--- src/rtl/regfile_ctrl_pkg.sv ---
// Shared constants for the REGFILE access controller: register geometry and FSM encoding.
// No logic, so there is no latency.
// No flow control lives here.
// Optional feature RFC_R0_ZERO_EN (used by regfile_access_ctrl) makes register 0 read as zero.
package regfile_ctrl_pkg;

  localparam int RF_DATA_W = 16;
  localparam int RF_ADDR_W = 3;
  localparam int RF_NREGS  = 8;

  // FSM encoding. Plain constants keep the encoding visible to older tools and to waveforms.
  localparam logic [1:0] ST_IDLE  = 2'd0;
  localparam logic [1:0] ST_WRITE = 2'd1;
  localparam logic [1:0] ST_READ  = 2'd2;
  localparam logic [1:0] ST_RESP  = 2'd3;

endpackage

--- src/rtl/rr_arbiter.sv ---
// Round-robin arbiter: picks the first set req bit after last_grant, wrapping around.
// Latency: purely combinational, zero cycles.
// Backpressure: none; the caller decides when a grant is actually taken.
// Ports: req[N] in, last_grant[IW] in, grant[N] one-hot out (all zero if no req), grant_idx[IW] out.
module rr_arbiter
  import regfile_ctrl_pkg::*;
#(
  parameter int N  = 2,
  parameter int IW = (N > 1) ? $clog2(N) : 1
) (
  input  logic [N-1:0]  req,
  input  logic [IW-1:0] last_grant,
  output logic [N-1:0]  grant,
  output logic [IW-1:0] grant_idx
);

  logic          found;
  logic [IW:0]   cand;

  // Scan from last_grant+1 to last_grant+N (mod N). The previous winner is
  // looked at last, which bounds any requester's wait to N accepts.
  always_comb begin
    grant     = '0;
    grant_idx = '0;
    found     = 1'b0;
    cand      = '0;
    for (int k = 1; k <= N; k++) begin
      cand = {1'b0, last_grant} + (IW+1)'(k);
      if (cand >= (IW+1)'(N)) cand = cand - (IW+1)'(N);
      if (!found && req[cand[IW-1:0]]) begin
        found            = 1'b1;
        grant_idx        = cand[IW-1:0];
        grant[cand[IW-1:0]] = 1'b1;
      end
    end
  end

endmodule

--- src/rtl/regfile_access_ctrl.sv ---
// Shares the single port of the 8x16 REGFILE among N_REQ requesters with round-robin arbitration.
// Latency: a write commits 2 cycles after accept; a read returns rsp_valid 2 cycles after accept.
// Backpressure: req_ready is low whenever an op is in flight (one op at a time), so there is no queueing.
// Ports: clk, rst_n; req_valid/req_we/req_addr/req_wdata in, req_ready out; rsp_valid/rsp_rdata out;
//        rf_data_in/rf_writenum/rf_write/rf_readnum out to REGFILE, rf_data_out in from REGFILE.
// Config: define RFC_R0_ZERO_EN to hardwire register 0 to zero (writes dropped, reads return 0).
module regfile_access_ctrl
  import regfile_ctrl_pkg::*;
#(
  parameter int DATA_W = RF_DATA_W,
  parameter int ADDR_W = RF_ADDR_W,
  parameter int N_REQ  = 2
) (
  input  logic                     clk,
  input  logic                     rst_n,
  input  logic [N_REQ-1:0]         req_valid,
  input  logic [N_REQ-1:0]         req_we,
  input  logic [N_REQ*ADDR_W-1:0]  req_addr,
  input  logic [N_REQ*DATA_W-1:0]  req_wdata,
  output logic [N_REQ-1:0]         req_ready,
  output logic [N_REQ-1:0]         rsp_valid,
  output logic [DATA_W-1:0]        rsp_rdata,
  output logic [DATA_W-1:0]        rf_data_in,
  output logic [ADDR_W-1:0]        rf_writenum,
  output logic                     rf_write,
  output logic [ADDR_W-1:0]        rf_readnum,
  input  logic [DATA_W-1:0]        rf_data_out
);

  localparam int IW = (N_REQ > 1) ? $clog2(N_REQ) : 1;

`ifdef RFC_R0_ZERO_EN
  localparam bit R0_ZERO = 1'b1;
`else
  localparam bit R0_ZERO = 1'b0;
`endif

  logic [1:0]        state;
  logic [IW-1:0]     last_grant;   // also identifies the owner of the op in flight
  logic [N_REQ-1:0]  win;
  logic [IW-1:0]     win_idx;
  logic [ADDR_W-1:0] win_addr;
  logic [DATA_W-1:0] win_data;

  rr_arbiter #(.N(N_REQ), .IW(IW)) u_arb (
    .req        (req_valid),
    .last_grant (last_grant),
    .grant      (win),
    .grant_idx  (win_idx)
  );

  // Grant depends only on req_valid and state, never on addr/data/we.
  assign req_ready = (state == ST_IDLE) ? win : '0;
  assign win_addr  = req_addr [int'(win_idx)*ADDR_W +: ADDR_W];
  assign win_data  = req_wdata[int'(win_idx)*DATA_W +: DATA_W];

  // The REGFILE drive registers double as the captured request, so no
  // separate request latch exists and nothing is held before acceptance.
  always_ff @(posedge clk or negedge rst_n) begin
    if (!rst_n) begin
      state       <= ST_IDLE;
      last_grant  <= IW'(N_REQ - 1);
      rf_write    <= 1'b0;
      rf_writenum <= '0;
      rf_data_in  <= '0;
      rf_readnum  <= '0;
      rsp_rdata   <= '0;
      rsp_valid   <= '0;
    end else begin
      case (state)
        ST_IDLE: begin
          if (|win) begin
            last_grant <= win_idx;
            if (req_we[win_idx]) begin
              state       <= ST_WRITE;
              // With register 0 hardwired, the op still takes its WRITE cycle but never strobes.
              rf_write    <= !(R0_ZERO && (win_addr == '0));
              rf_writenum <= win_addr;
              rf_data_in  <= win_data;
            end else begin
              state      <= ST_READ;
              rf_readnum <= win_addr;
            end
          end
        end
        ST_WRITE: begin
          rf_write <= 1'b0;
          state    <= ST_IDLE;
        end
        ST_READ: begin
          rsp_rdata <= (R0_ZERO && (rf_readnum == '0)) ? '0 : rf_data_out;
          rsp_valid <= N_REQ'(1) << last_grant;
          state     <= ST_RESP;
        end
        ST_RESP: begin
          rsp_valid <= '0;
          state     <= ST_IDLE;
        end
        default: state <= ST_IDLE;
      endcase
    end
  end

endmodule

--- config.mk ---
export PLATFORM = asap7
export DESIGN_NAME = regfile_access_ctrl
export DESIGN_NICKNAME = d
export VERILOG_FILES = /design/src/rtl/regfile_ctrl_pkg.sv /design/src/rtl/rr_arbiter.sv /design/src/rtl/regfile_access_ctrl.sv
export SDC_FILE = /design/constraint.sdc
export NUM_CORES = 1
export LEC_CHECK = 0
export ABC_AREA = 1
export BUFFER_PORTS_ARGS = -buffer_cell BUFx3_ASAP7_75t_R
export CORE_MARGIN = 1
export CORE_UTILIZATION = 36
export CORNER = TC
export CTS_CLUSTER_SIZE = 30
export DETAILED_ROUTE_END_ITERATION = 6
export GPL_TIMING_DRIVEN = 0
export PLACE_DENSITY_LB_ADDON = 0.08
export SKIP_CTS_REPAIR_TIMING = 1
export SYNTH_ARGS = -nofsm -noshare
export SYNTH_HDL_FRONTEND = slang
export SYNTH_HIERARCHICAL = 1
export SYNTH_MINIMUM_KEEP_SIZE = 0
export SYNTH_SLANG_ARGS = --single-unit
--- constraint.sdc ---
# times in ps, capacitances in fF
create_clock -name clk -period 290 [get_ports clk]
set_clock_uncertainty 20 [all_clocks]
set_input_delay 72.5 -clock clk [delete_from_list [all_inputs] [get_ports clk]]
set_output_delay 72.5 -clock clk [all_outputs]
set_load 5 [all_outputs]
==> run summary, run 1 <==
Fmax = 3090 MHz
CTS H-tree lvls = 2
async set or reset register ratio after synthesis = 100.0%
Syn Std Cell Area = 40.30 um^2
crit path cell chain = INVx2 -> AOI21x1 -> BUFx3 -> INVx3 -> NOR2x1 -> BUFx3
synth top area cells = DFFASRHQNx1 41%, NAND2x2 14%, OAI21x1 8.1%
I/O Buffers = 102
Internal Power = 639.0 uW
diode count = 0
CORE AREA = 108.0 um^2
first-pass GRT wire length = 1311 um
top cells by count, synth = 70 x INVx1, 44 x DFFASRHQNx1, 40 x NAND2x2, 28 x OAI21x1, 23 x NAND2x1
violated checks = setup timing
Clk network pwr share = 8.0%
worst-margin pin slew = 154.5 ps
TritonCTS Buffers = 5
CP Class = reg2out
most frequent cell after synthesis = INVx1
crit path time final = 323.7 ps
DP Area = 53.32 um^2
Required @ worst endpoint = 198 ps
R2R cell count = 11
Leakage = 0.04118 uW
GR Util All Layers = 6.349%
Net Sw Frac = 46.48%
reg-to-reg startpoint = last_grant$_DFFE_PN1P_
WL/cell = 1.503 um
Boundary Pins = 103
WHS = 2.686 ps
PwrDens = 21210 mW/mm^2
post-layout instance count excluding filler cells = 537
Yosys reg bits = 44
fillers = 611
Pre-antenna DRT Iters = 2
Worst VDD drop = 8.203 mV
share of layout cells above drive strength 1 = 41.87%
routability cong. = 0.5035
Die Y = 12.58 um
Distinct cells, synth = 19
iteration-0 DRC count of the detailed router = 54
Worst Setup End Kind = primary output
nets = 520
Crit Path Max Fanout = 3
WL M2 = 315 um
Final Power = 1194 uW
post-route ant nets = 0
Die Width = 12.58 um
RSZ-0062 raised after global routing = yes
Remaining DRCs = 0
CTS Sinks = 44
area of the multi-input gates = 18.85 um^2
Sequential Area = 16.68 um^2
final instance area = 56.29 um^2
sequential area share after synthesis = 41.39%
worst skew pair latency = 54 ps
syn avg cell area = 0.1371 um^2
final hold vios = 0
Via-to-Cell Ratio = 5.242
clock tree buffer depth = 2
Syn Inst Count = 294
Syn-to-layout area delta = 39.69%
CTS clk-pin slew, worst paths = 41 ps
largest net degree at the start of global routing = 45
Yosys top cell by area = DFFASRHQNx1
Crit-path slowest cell = DFFASRHQNx1
Final WS setup = -33.65 ps
Core Rows = 38
final wirelength = 807 um
combinational share of power = 64.2%
Pins Over Slew Limit = 0
yosys synthesis warning count = 33
Clock Root Buffer = BUFx2
DP HPWL = 612.7 um
M4 WL = 63 um
Register-to-Register Setup Slack = -21 ps
M3 routed WL = 370 um
final setup fails = 24
die area = 158.3 um^2
register share of total power = 27.8%
Yosys top cell area share = 41.39%
CTS tree = done
worst r2r dst = rf_data_in[6]$_DFFE_PN0P_
vias = 2815
CP max stage delay = 76 ps
number of max-cap violations = 0
most used flip-flop cell after synthesis = DFFASRHQNx1
Worst setup SP type = flop
dpl cells = 515
Crit path top cell by count = BUFx3
Slew HR = 51.73%
net switching power = 555.0 uW
vias in the first global route = 2890
hold crit path type = in2async
CP arrival = 231 ps
total grt overflow = 0
status = finished with violations
fin crit share = 111.6%
Starting Density = 37.30%
worst max-delay path by stage:
stage                           start                          to  slack, ps  depth (start not counted)
2_1_floorplan  last_grant$_DFFE_PN1P_  rf_data_in[15]$_DFFE_PN0P_        0.9                         10
3_3_place_gp             req_valid[1]  rf_data_in[12]$_DFFE_PN0P_        -23                          9
3_5_place_dp             req_valid[1]  rf_data_in[10]$_DFFE_PN0P_        -21                          9
4_1_cts        last_grant$_DFFE_PN1P_                req_ready[1]        -64                          6
5_1_grt        last_grant$_DFFE_PN1P_                req_ready[1]        -48                          6
6_report       last_grant$_DFFE_PN1P_                req_ready[1]        -34                          6
per-stage QoR:
stage / util (%) / setup slack (ps) / TNS [ps]
detailed placement: 49.35 / -21.07 / -363.5
floorplan: - / 0.8523 / 0
global placement: 49.35 / -22.57 / -375.7
finish: 52.11 / -33.65 / -225.0
CTS: 50.01 / -64.23 / -601.0
global route: 52.11 / -47.73 / -532.6
critical path, delay by kind of cell (launching register included):
family / cells / cell delay [ps]
AOI/OAI and AO/OA: 1 / 13
buffers and inverters: 4 / 75
and+or+nand+nor: 1 / 10
DFF: 1 / 76
cells by family (layout without fill, tap and decap cells):
kind of cell	Yosys count	after routing	synth area share, %
buffers and inverters	90	214	12.01
flip-flops	44	44	41.39
AO/OA/AOI/OAI	52	52	13.75
other	1	44	0.1085
AND/OR/NAND/NOR	107	107	32.74
flip-flops by register name, summed over array words and instances, names as in the netlist:
register,cells
rsp_rdata,16
rf_readnum,3
last_grant,1
rf_data_in,16
rf_writenum,3
state,2
rf_write,1
rsp_valid,2
layer usage:
layer  global-route usage (%)  share of wire, %
M4                      2.786               7.8
M7                          0                 0
M2                      13.36                39
M5                      3.232               7.1
M6                          0                 0
M3                      12.01                46
power groups by stage:
stage | sequential, uW | clock [uW] | combinational [uW]
floorplan | 335 | 0 | 541
global placement | 338 | 0 | 719
detailed placement | 339 | 0 | 722
CTS | 332 | 98.8 | 724
global route | 337 | 104 | 802
finish | 332 | 95.5 | 767
cells in the final DEF, fill, tap and decap left out:
master | synthesis | layout
BUFx3 | 4 | 114
INVx1 | 70 | 66
DFFASRHQNx1 | 44 | 44
TIEHIx1 | 1 | 44
NAND2x2 | 40 | 41
OAI21x1 | 28 | 28
NAND2x1 | 23 | 22
NOR2x1 | 22 | 21
AO21x1 | 19 | 19
NAND3x1 | 19 | 19
BUFx2 | 8 | 12
BUFx6f | 2 | 9
INVx2 | 4 | 6
NOR2x2 | 2 | 3
BUFx12f | 0 | 3
AOI21x1 | 3 | 3
INVx3 | 0 | 2
AO22x1 | 2 | 2
OR2x2 | 1 | 1
INVx4 | 0 | 1
BUFx10 | 1 | 1
layout make-up:
| class | instances | area share, % |
|---|---|---|
| multi-input combinational | 159 | 33.49 |
| sequential | 44 | 29.63 |
| timing repair buffer | 117 | 18.80 |
| inverter | 74 | 6.035 |
| tap | 76 | 3.937 |
| buffer | 15 | 3.419 |
| tie | 44 | 3.419 |
| clock buffer | 7 | 1.140 |
| clock inverter | 1 | 0.1295 |
No activity file was read; power rests on OpenSTA's default activity.
==> run 2: changes to the inputs <==
--- a/config.mk
+++ b/config.mk
@@ -7,6 +7,9 @@
 export LEC_CHECK = 0
 export ABC_AREA = 1
 export BUFFER_PORTS_ARGS = -buffer_cell BUFx3_ASAP7_75t_R
+export CAP_MARGIN = 10
+export CELL_PAD_IN_SITES_DETAIL_PLACEMENT = 0
+export CELL_PAD_IN_SITES_GLOBAL_PLACEMENT = 1
 export CORE_MARGIN = 1
 export CORE_UTILIZATION = 36
 export CORNER = TC
==> constraint.sdc (replaced) <==
# times in ps, capacitances in fF
create_clock -name clk -period 360 [get_ports clk]
set_clock_uncertainty 20 [all_clocks]
set_input_delay 90 -clock clk [delete_from_list [all_inputs] [get_ports clk]]
set_output_delay 90 -clock clk [all_outputs]
set_load 5 [all_outputs]
==> run 2 against run 1 <==
  * The flow now finishes without violations
  * Global-route usage decreased by 0.11 points
  * Final cell count down 2.6%
  * Sequential cell count unchanged
  * Wire length decreased by 2.6%
  * Design area decreased by 3.9%
  * Critical path type unchanged
==> run summary, run 2 (synthesized netlist as in run 1, its figures left out) <==
Pins Over Slew Limit = 0
setup_tns = 0 ps
final wirelength = 786 um
Worst setup SP type = flop
Remaining DRCs = 0
Fmax = 2929 MHz
iteration-0 DRC count of the detailed router = 61
crit path cell chain = INVx2 -> INVx2 -> AOI21x1 -> INVx1 -> NOR2x1 -> BUFx3
Boundary Pins = 103
Net Sw Frac = 47.72%
Via-to-Cell Ratio = 5.252
post-route ant nets = 0
register share of total power = 29.1%
fin crit share = 94.85%
fillers = 629
combinational share of power = 62.6%
hold depth = 2
share of layout cells above drive strength 1 = 39.15%
Clock Root Buffer = BUFx2
Syn-to-layout area delta = 34.19%
RSZ-0062 raised after global routing = no
CTS Sinks = 44
worst skew pair latency = 56 ps
TritonCTS Buffers = 5
Required @ worst endpoint = 250 ps
vias = 2747
vias in the first global route = 2854
diode count = 0
clock tree buffer depth = 2
final setup fails = 0
net switching power = 438.8 uW
CTS tree = done
Slew HR = 55.22%
Die Width = 12.58 um
final hold vios = 0
largest registers in the final layout = rf_data_in x16, rsp_rdata x16
largest net degree at the start of global routing = 45
hold crit path type = in2reg
WL M2 = 306 um
worst r2r dst = rf_data_in[1]$_DFFE_PN0P_
PwrDens = 17010 mW/mm^2
Worst Setup End Kind = primary output
CORE AREA = 108.0 um^2
first-pass GRT wire length = 1305 um
nets = 506
routability cong. = 0.5023
crit path time final = 341.5 ps
CP arrival = 231 ps
M3 routed WL = 352 um
CTS clk-pin slew, worst paths = 45 ps
Pre-antenna DRT Iters = 3
R2R cell count = 10
CP max stage delay = 76 ps
Internal Power = 480.7 uW
status = complete, no violations
I/O Buffers = 102
Crit-path slowest cell = DFFASRHQNx1
CP Class = reg2out
GR Util All Layers = 6.244%
Crit Path Max Fanout = 3
Leakage = 0.03706 uW
Register-to-Register Setup Slack = 54 ps
DP HPWL = 613 um
die area = 158.3 um^2
number of max-cap violations = 0
top routing layer in use = M5
WL/cell = 1.503 um
Crit path top cell by count = INVx2
Clk network pwr share = 8.3%
commonest non-fill, non-tap cell in the layout = BUFx3
worst-margin pin slew = 143.3 ps
Finished Core Util = 50.05%
CTS H-tree lvls = 2
most frequent cells in the layout = 107 x BUFx3, 68 x INVx1, 44 x DFFASRHQNx1, 44 x TIEHIx1, 40 x NAND2x2
Starting Density = 37.30%
Die Y = 12.58 um
Worst VDD drop = 4.792 mV
M4 WL = 63 um
total grt overflow = 0
Core Rows = 38
reg-to-reg startpoint = last_grant$_DFFE_PN1P_
min-delay src = rf_data_out[0]
hold path endpoint = rsp_rdata[0]$_DFFE_PN0P_
## run 2: power by group through the flow
stage	registers, uW	clock network (uW)	logic, uW
finish	267	76.2	576
global route	272	82.1	604
floorplan	270	0	436
CTS	268	78.5	582
global placement	273	0	579
detailed placement	273	0	581
## run 2: metrics by stage
stage          worst slack [ps]  hold WS, ps  power, uW  cells  area [um^2]
6_report                  18.54        22.67      919.6    523        54.08
2_1_floorplan             65.76        35.10      706.0    337        42.18
3_5_place_dp              28.59        37.76      854.2    515        53.32
4_1_cts                  -11.35        21.81      928.7    523        54.03
3_3_place_gp              29.56        36.91      851.2    515        53.32
5_1_grt                   6.631        19.55      957.9    523        54.08
## run 2: critical path, delay by kind of cell, from the launching register on
family / cells / cell delay [ps]
flops: 1 / 76
buf+inv: 4 / 69
compound gates: 1 / 15
simple gates: 1 / 14
## run 2: area by class of cell
type	instances	area, um^2	share of cell area, %
Buffer	15	1.473	2.723
Clock buffer	6	0.5395	0.9976
Clock inverter	2	0.1750	0.3235
Inverter	74	3.324	6.147
Multi-Input combinational cell	159	18.74	34.65
Sequential cell	44	16.68	30.84
Tap cell	76	2.216	4.098
Tie cell	44	1.925	3.559
Timing Repair Buffer	103	9.010	16.66
## run 2: how the worst max path moves through the flow
stage,endpoint,cells after the start,startpoint,slack [ps]
CTS,req_ready[1],6,last_grant$_DFFE_PN1P_,-11
finish,req_ready[0],6,last_grant$_DFFE_PN1P_,19
detailed placement,rf_data_in[8]$_DFFE_PN0P_,9,req_valid[1],29
floorplan,rf_data_in[15]$_DFFE_PN0P_,8,req_valid[1],66
global route,req_ready[0],6,last_grant$_DFFE_PN1P_,7
global placement,rf_data_in[14]$_DFFE_PN0P_,9,req_valid[1],30
## run 2: layer usage
metal	up-vias	track usage (%)
M2	1405	13.46
M4	64	2.441
M7	-	0
M6	0	0
M5	0	3.359
M1	1123	-
M3	155	11.63
==> run 3: changes to the inputs <==
--- a/config.mk
+++ b/config.mk
@@ -15,8 +15,10 @@
 export CORNER = TC
 export CTS_CLUSTER_SIZE = 30
 export DETAILED_ROUTE_END_ITERATION = 6
+export GPL_ROUTABILITY_DRIVEN = 0
 export GPL_TIMING_DRIVEN = 0
 export PLACE_DENSITY_LB_ADDON = 0.08
+export REMOVE_ABC_BUFFERS = 1
 export SKIP_CTS_REPAIR_TIMING = 1
 export SYNTH_ARGS = -nofsm -noshare
 export SYNTH_HDL_FRONTEND = slang
==> run 3 against run 2 <==
  * Design area rose by 2.3%
  * Power grew 1.2%
  * Setup slack got worse by 0.19 ps
  * Clock power barely moved
  * Combinational power up 2%
  * Sequential cell count stayed put
  * Wire length fell by 3.2%
  * Critical path depth is the same
  * First-iteration DRC count fell by 41%
  * Worst hold slack better by 1.4 ps
  * Global-route usage fell by 0.32 points
  * Critical endpoint unchanged
  * Largest power group unchanged
  * Highest routed layer unchanged
==> run summary, run 3 (synthesized netlist as in run 1, its figures left out) <==
status = complete, no violations
DP Area = 52.74 um^2
I/O Buffers = 102
Slew HR = 48.27%
Crit Path Max Fanout = 3
Remaining DRCs = 0
clock tree buffer depth = 2
Fmax = 2927 MHz
fin crit share = 94.90%
Syn-to-layout area delta = 37.23%
commonest non-fill, non-tap cell in the layout = BUFx3
hold crit path type = in2async
DP HPWL = 575.2 um
Setup WS pre-CTS = -131.1 ps
final setup fails = 0
Clock Root Buffer = BUFx2
number of max-cap violations = 0
CP max stage delay = 72 ps
largest net degree at the start of global routing = 45
CTS tree = done
Leakage = 0.03886 uW
Starting Density = 37.30%
worst-margin pin slew = 165.5 ps
CTS H-tree lvls = 2
Core Rows = 38
CTS Sinks = 44
Worst Setup End Kind = primary output
TritonCTS Buffers = 5
share of layout cells above drive strength 1 = 39.51%
post-route ant nets = 0
Pins Over Slew Limit = 0
final hold vios = 0
Crit-path slowest cell = DFFASRHQNx1
final wirelength = 761 um
crit path cell chain = INVx1 -> INVx2 -> AOI21x1 -> INVx1 -> NOR2x1 -> BUFx3
largest registers in the final layout = rf_data_in x16, rsp_rdata x16
CTS clk-pin slew, worst paths = 41 ps
diode count = 0
iteration-0 DRC count of the detailed router = 36
Required @ worst endpoint = 250 ps
vias in the first global route = 2658
Die Y = 12.58 um
Boundary Pins = 103
die area = 158.3 um^2
PwrDens = 16820 mW/mm^2
Via-to-Cell Ratio = 5.238
RSZ-0062 raised after global routing = no
final instance area = 55.30 um^2
Final WS setup = 18.35 ps
Pre-antenna DRT Iters = 2
CP Class = reg2out
Die Width = 12.58 um
CORE AREA = 108.0 um^2
setup_tns = 0 ps
first-pass GRT wire length = 1242 um
Worst VDD drop = 6.500 mV
WHS = 24.05 ps
total grt overflow = 0
vias = 2771
worst skew pair latency = 54 ps
WL/cell = 1.439 um
Crit path top cell by count = INVx1
CP arrival = 232 ps
GR Util All Layers = 5.920%
Finished Core Util = 51.19%
Worst setup SP type = flop
most frequent cells in the layout = 114 x BUFx3, 69 x INVx1, 44 x DFFASRHQNx1, 44 x TIEHIx1, 41 x NAND2x2
crit path time final = 341.7 ps
nets = 512
[run 3: worst paths after layout]
check	start	to	slack [ps]	cells past startpoint
min in group clk	rf_data_out[10]	rsp_rdata[10]$_DFFE_PN0P_	25	2
worst max register to register	last_grant$_DFFE_PN1P_	rf_data_in[7]$_DFFE_PN0P_	29	8
worst min register to register	rf_write$_DFFE_PN0P_	rf_write$_DFFE_PN0P_	35	1
worst max-delay path	last_grant$_DFFE_PN1P_	req_ready[0]	18	6
worst min-delay path	rst_n	rsp_rdata[14]$_DFFE_PN0P_	24	1
max in group asynchronous	rst_n	last_grant$_DFFE_PN1P_	227	1
[run 3: stage by stage]
| stage | std cells | total power [uW] |
|---|---|---|
| 6_report | 529 | 930.4 |
| 4_1_cts | 512 | 918.4 |
| 5_1_grt | 529 | 970.1 |
| 3_5_place_dp | 504 | 844.3 |
| 2_1_floorplan | 321 | 689.9 |
| 3_3_place_gp | 499 | 835.4 |
[run 3: layout make-up]
| type | instances | area [um^2] |
|---|---|---|
| tap | 76 | 2.216 |
| multi-input combinational | 161 | 18.97 |
| sequential | 44 | 16.68 |
| clock inverter | 1 | 0.07290 |
| clock buffer | 7 | 0.6415 |
| timing repair buffer | 122 | 11.49 |
| tie | 44 | 1.925 |
| fill | 629 | 52.74 |
| inverter | 74 | 3.310 |
[run 3: layer usage]
layer	vias to the layer above	global-route usage [%]	routed length, um
M7	-	0	0
M6	0	0	0
M5	0	2.519	42
M4	55	2.465	61
M3	140	11.16	359
M2	1439	13.06	298
M1	1137	-	-
[run 3: worst max-delay path, delay by kind of cell (launching register included)]
family | cells | cell delay (ps)
buf+inv | 4 | 76
flops | 1 | 71
compound gates | 1 | 16
simple gates | 1 | 13
[run 3: power breakdown]
| part | leakage, uW | switching (uW) | internal (uW) |
|---|---|---|---|
| Combinational | 0.0307 | 357 | 230 |
| Sequential | 0.00734 | 35.1 | 232 |
| Clock | 0.000793 | 46.3 | 29.7 |
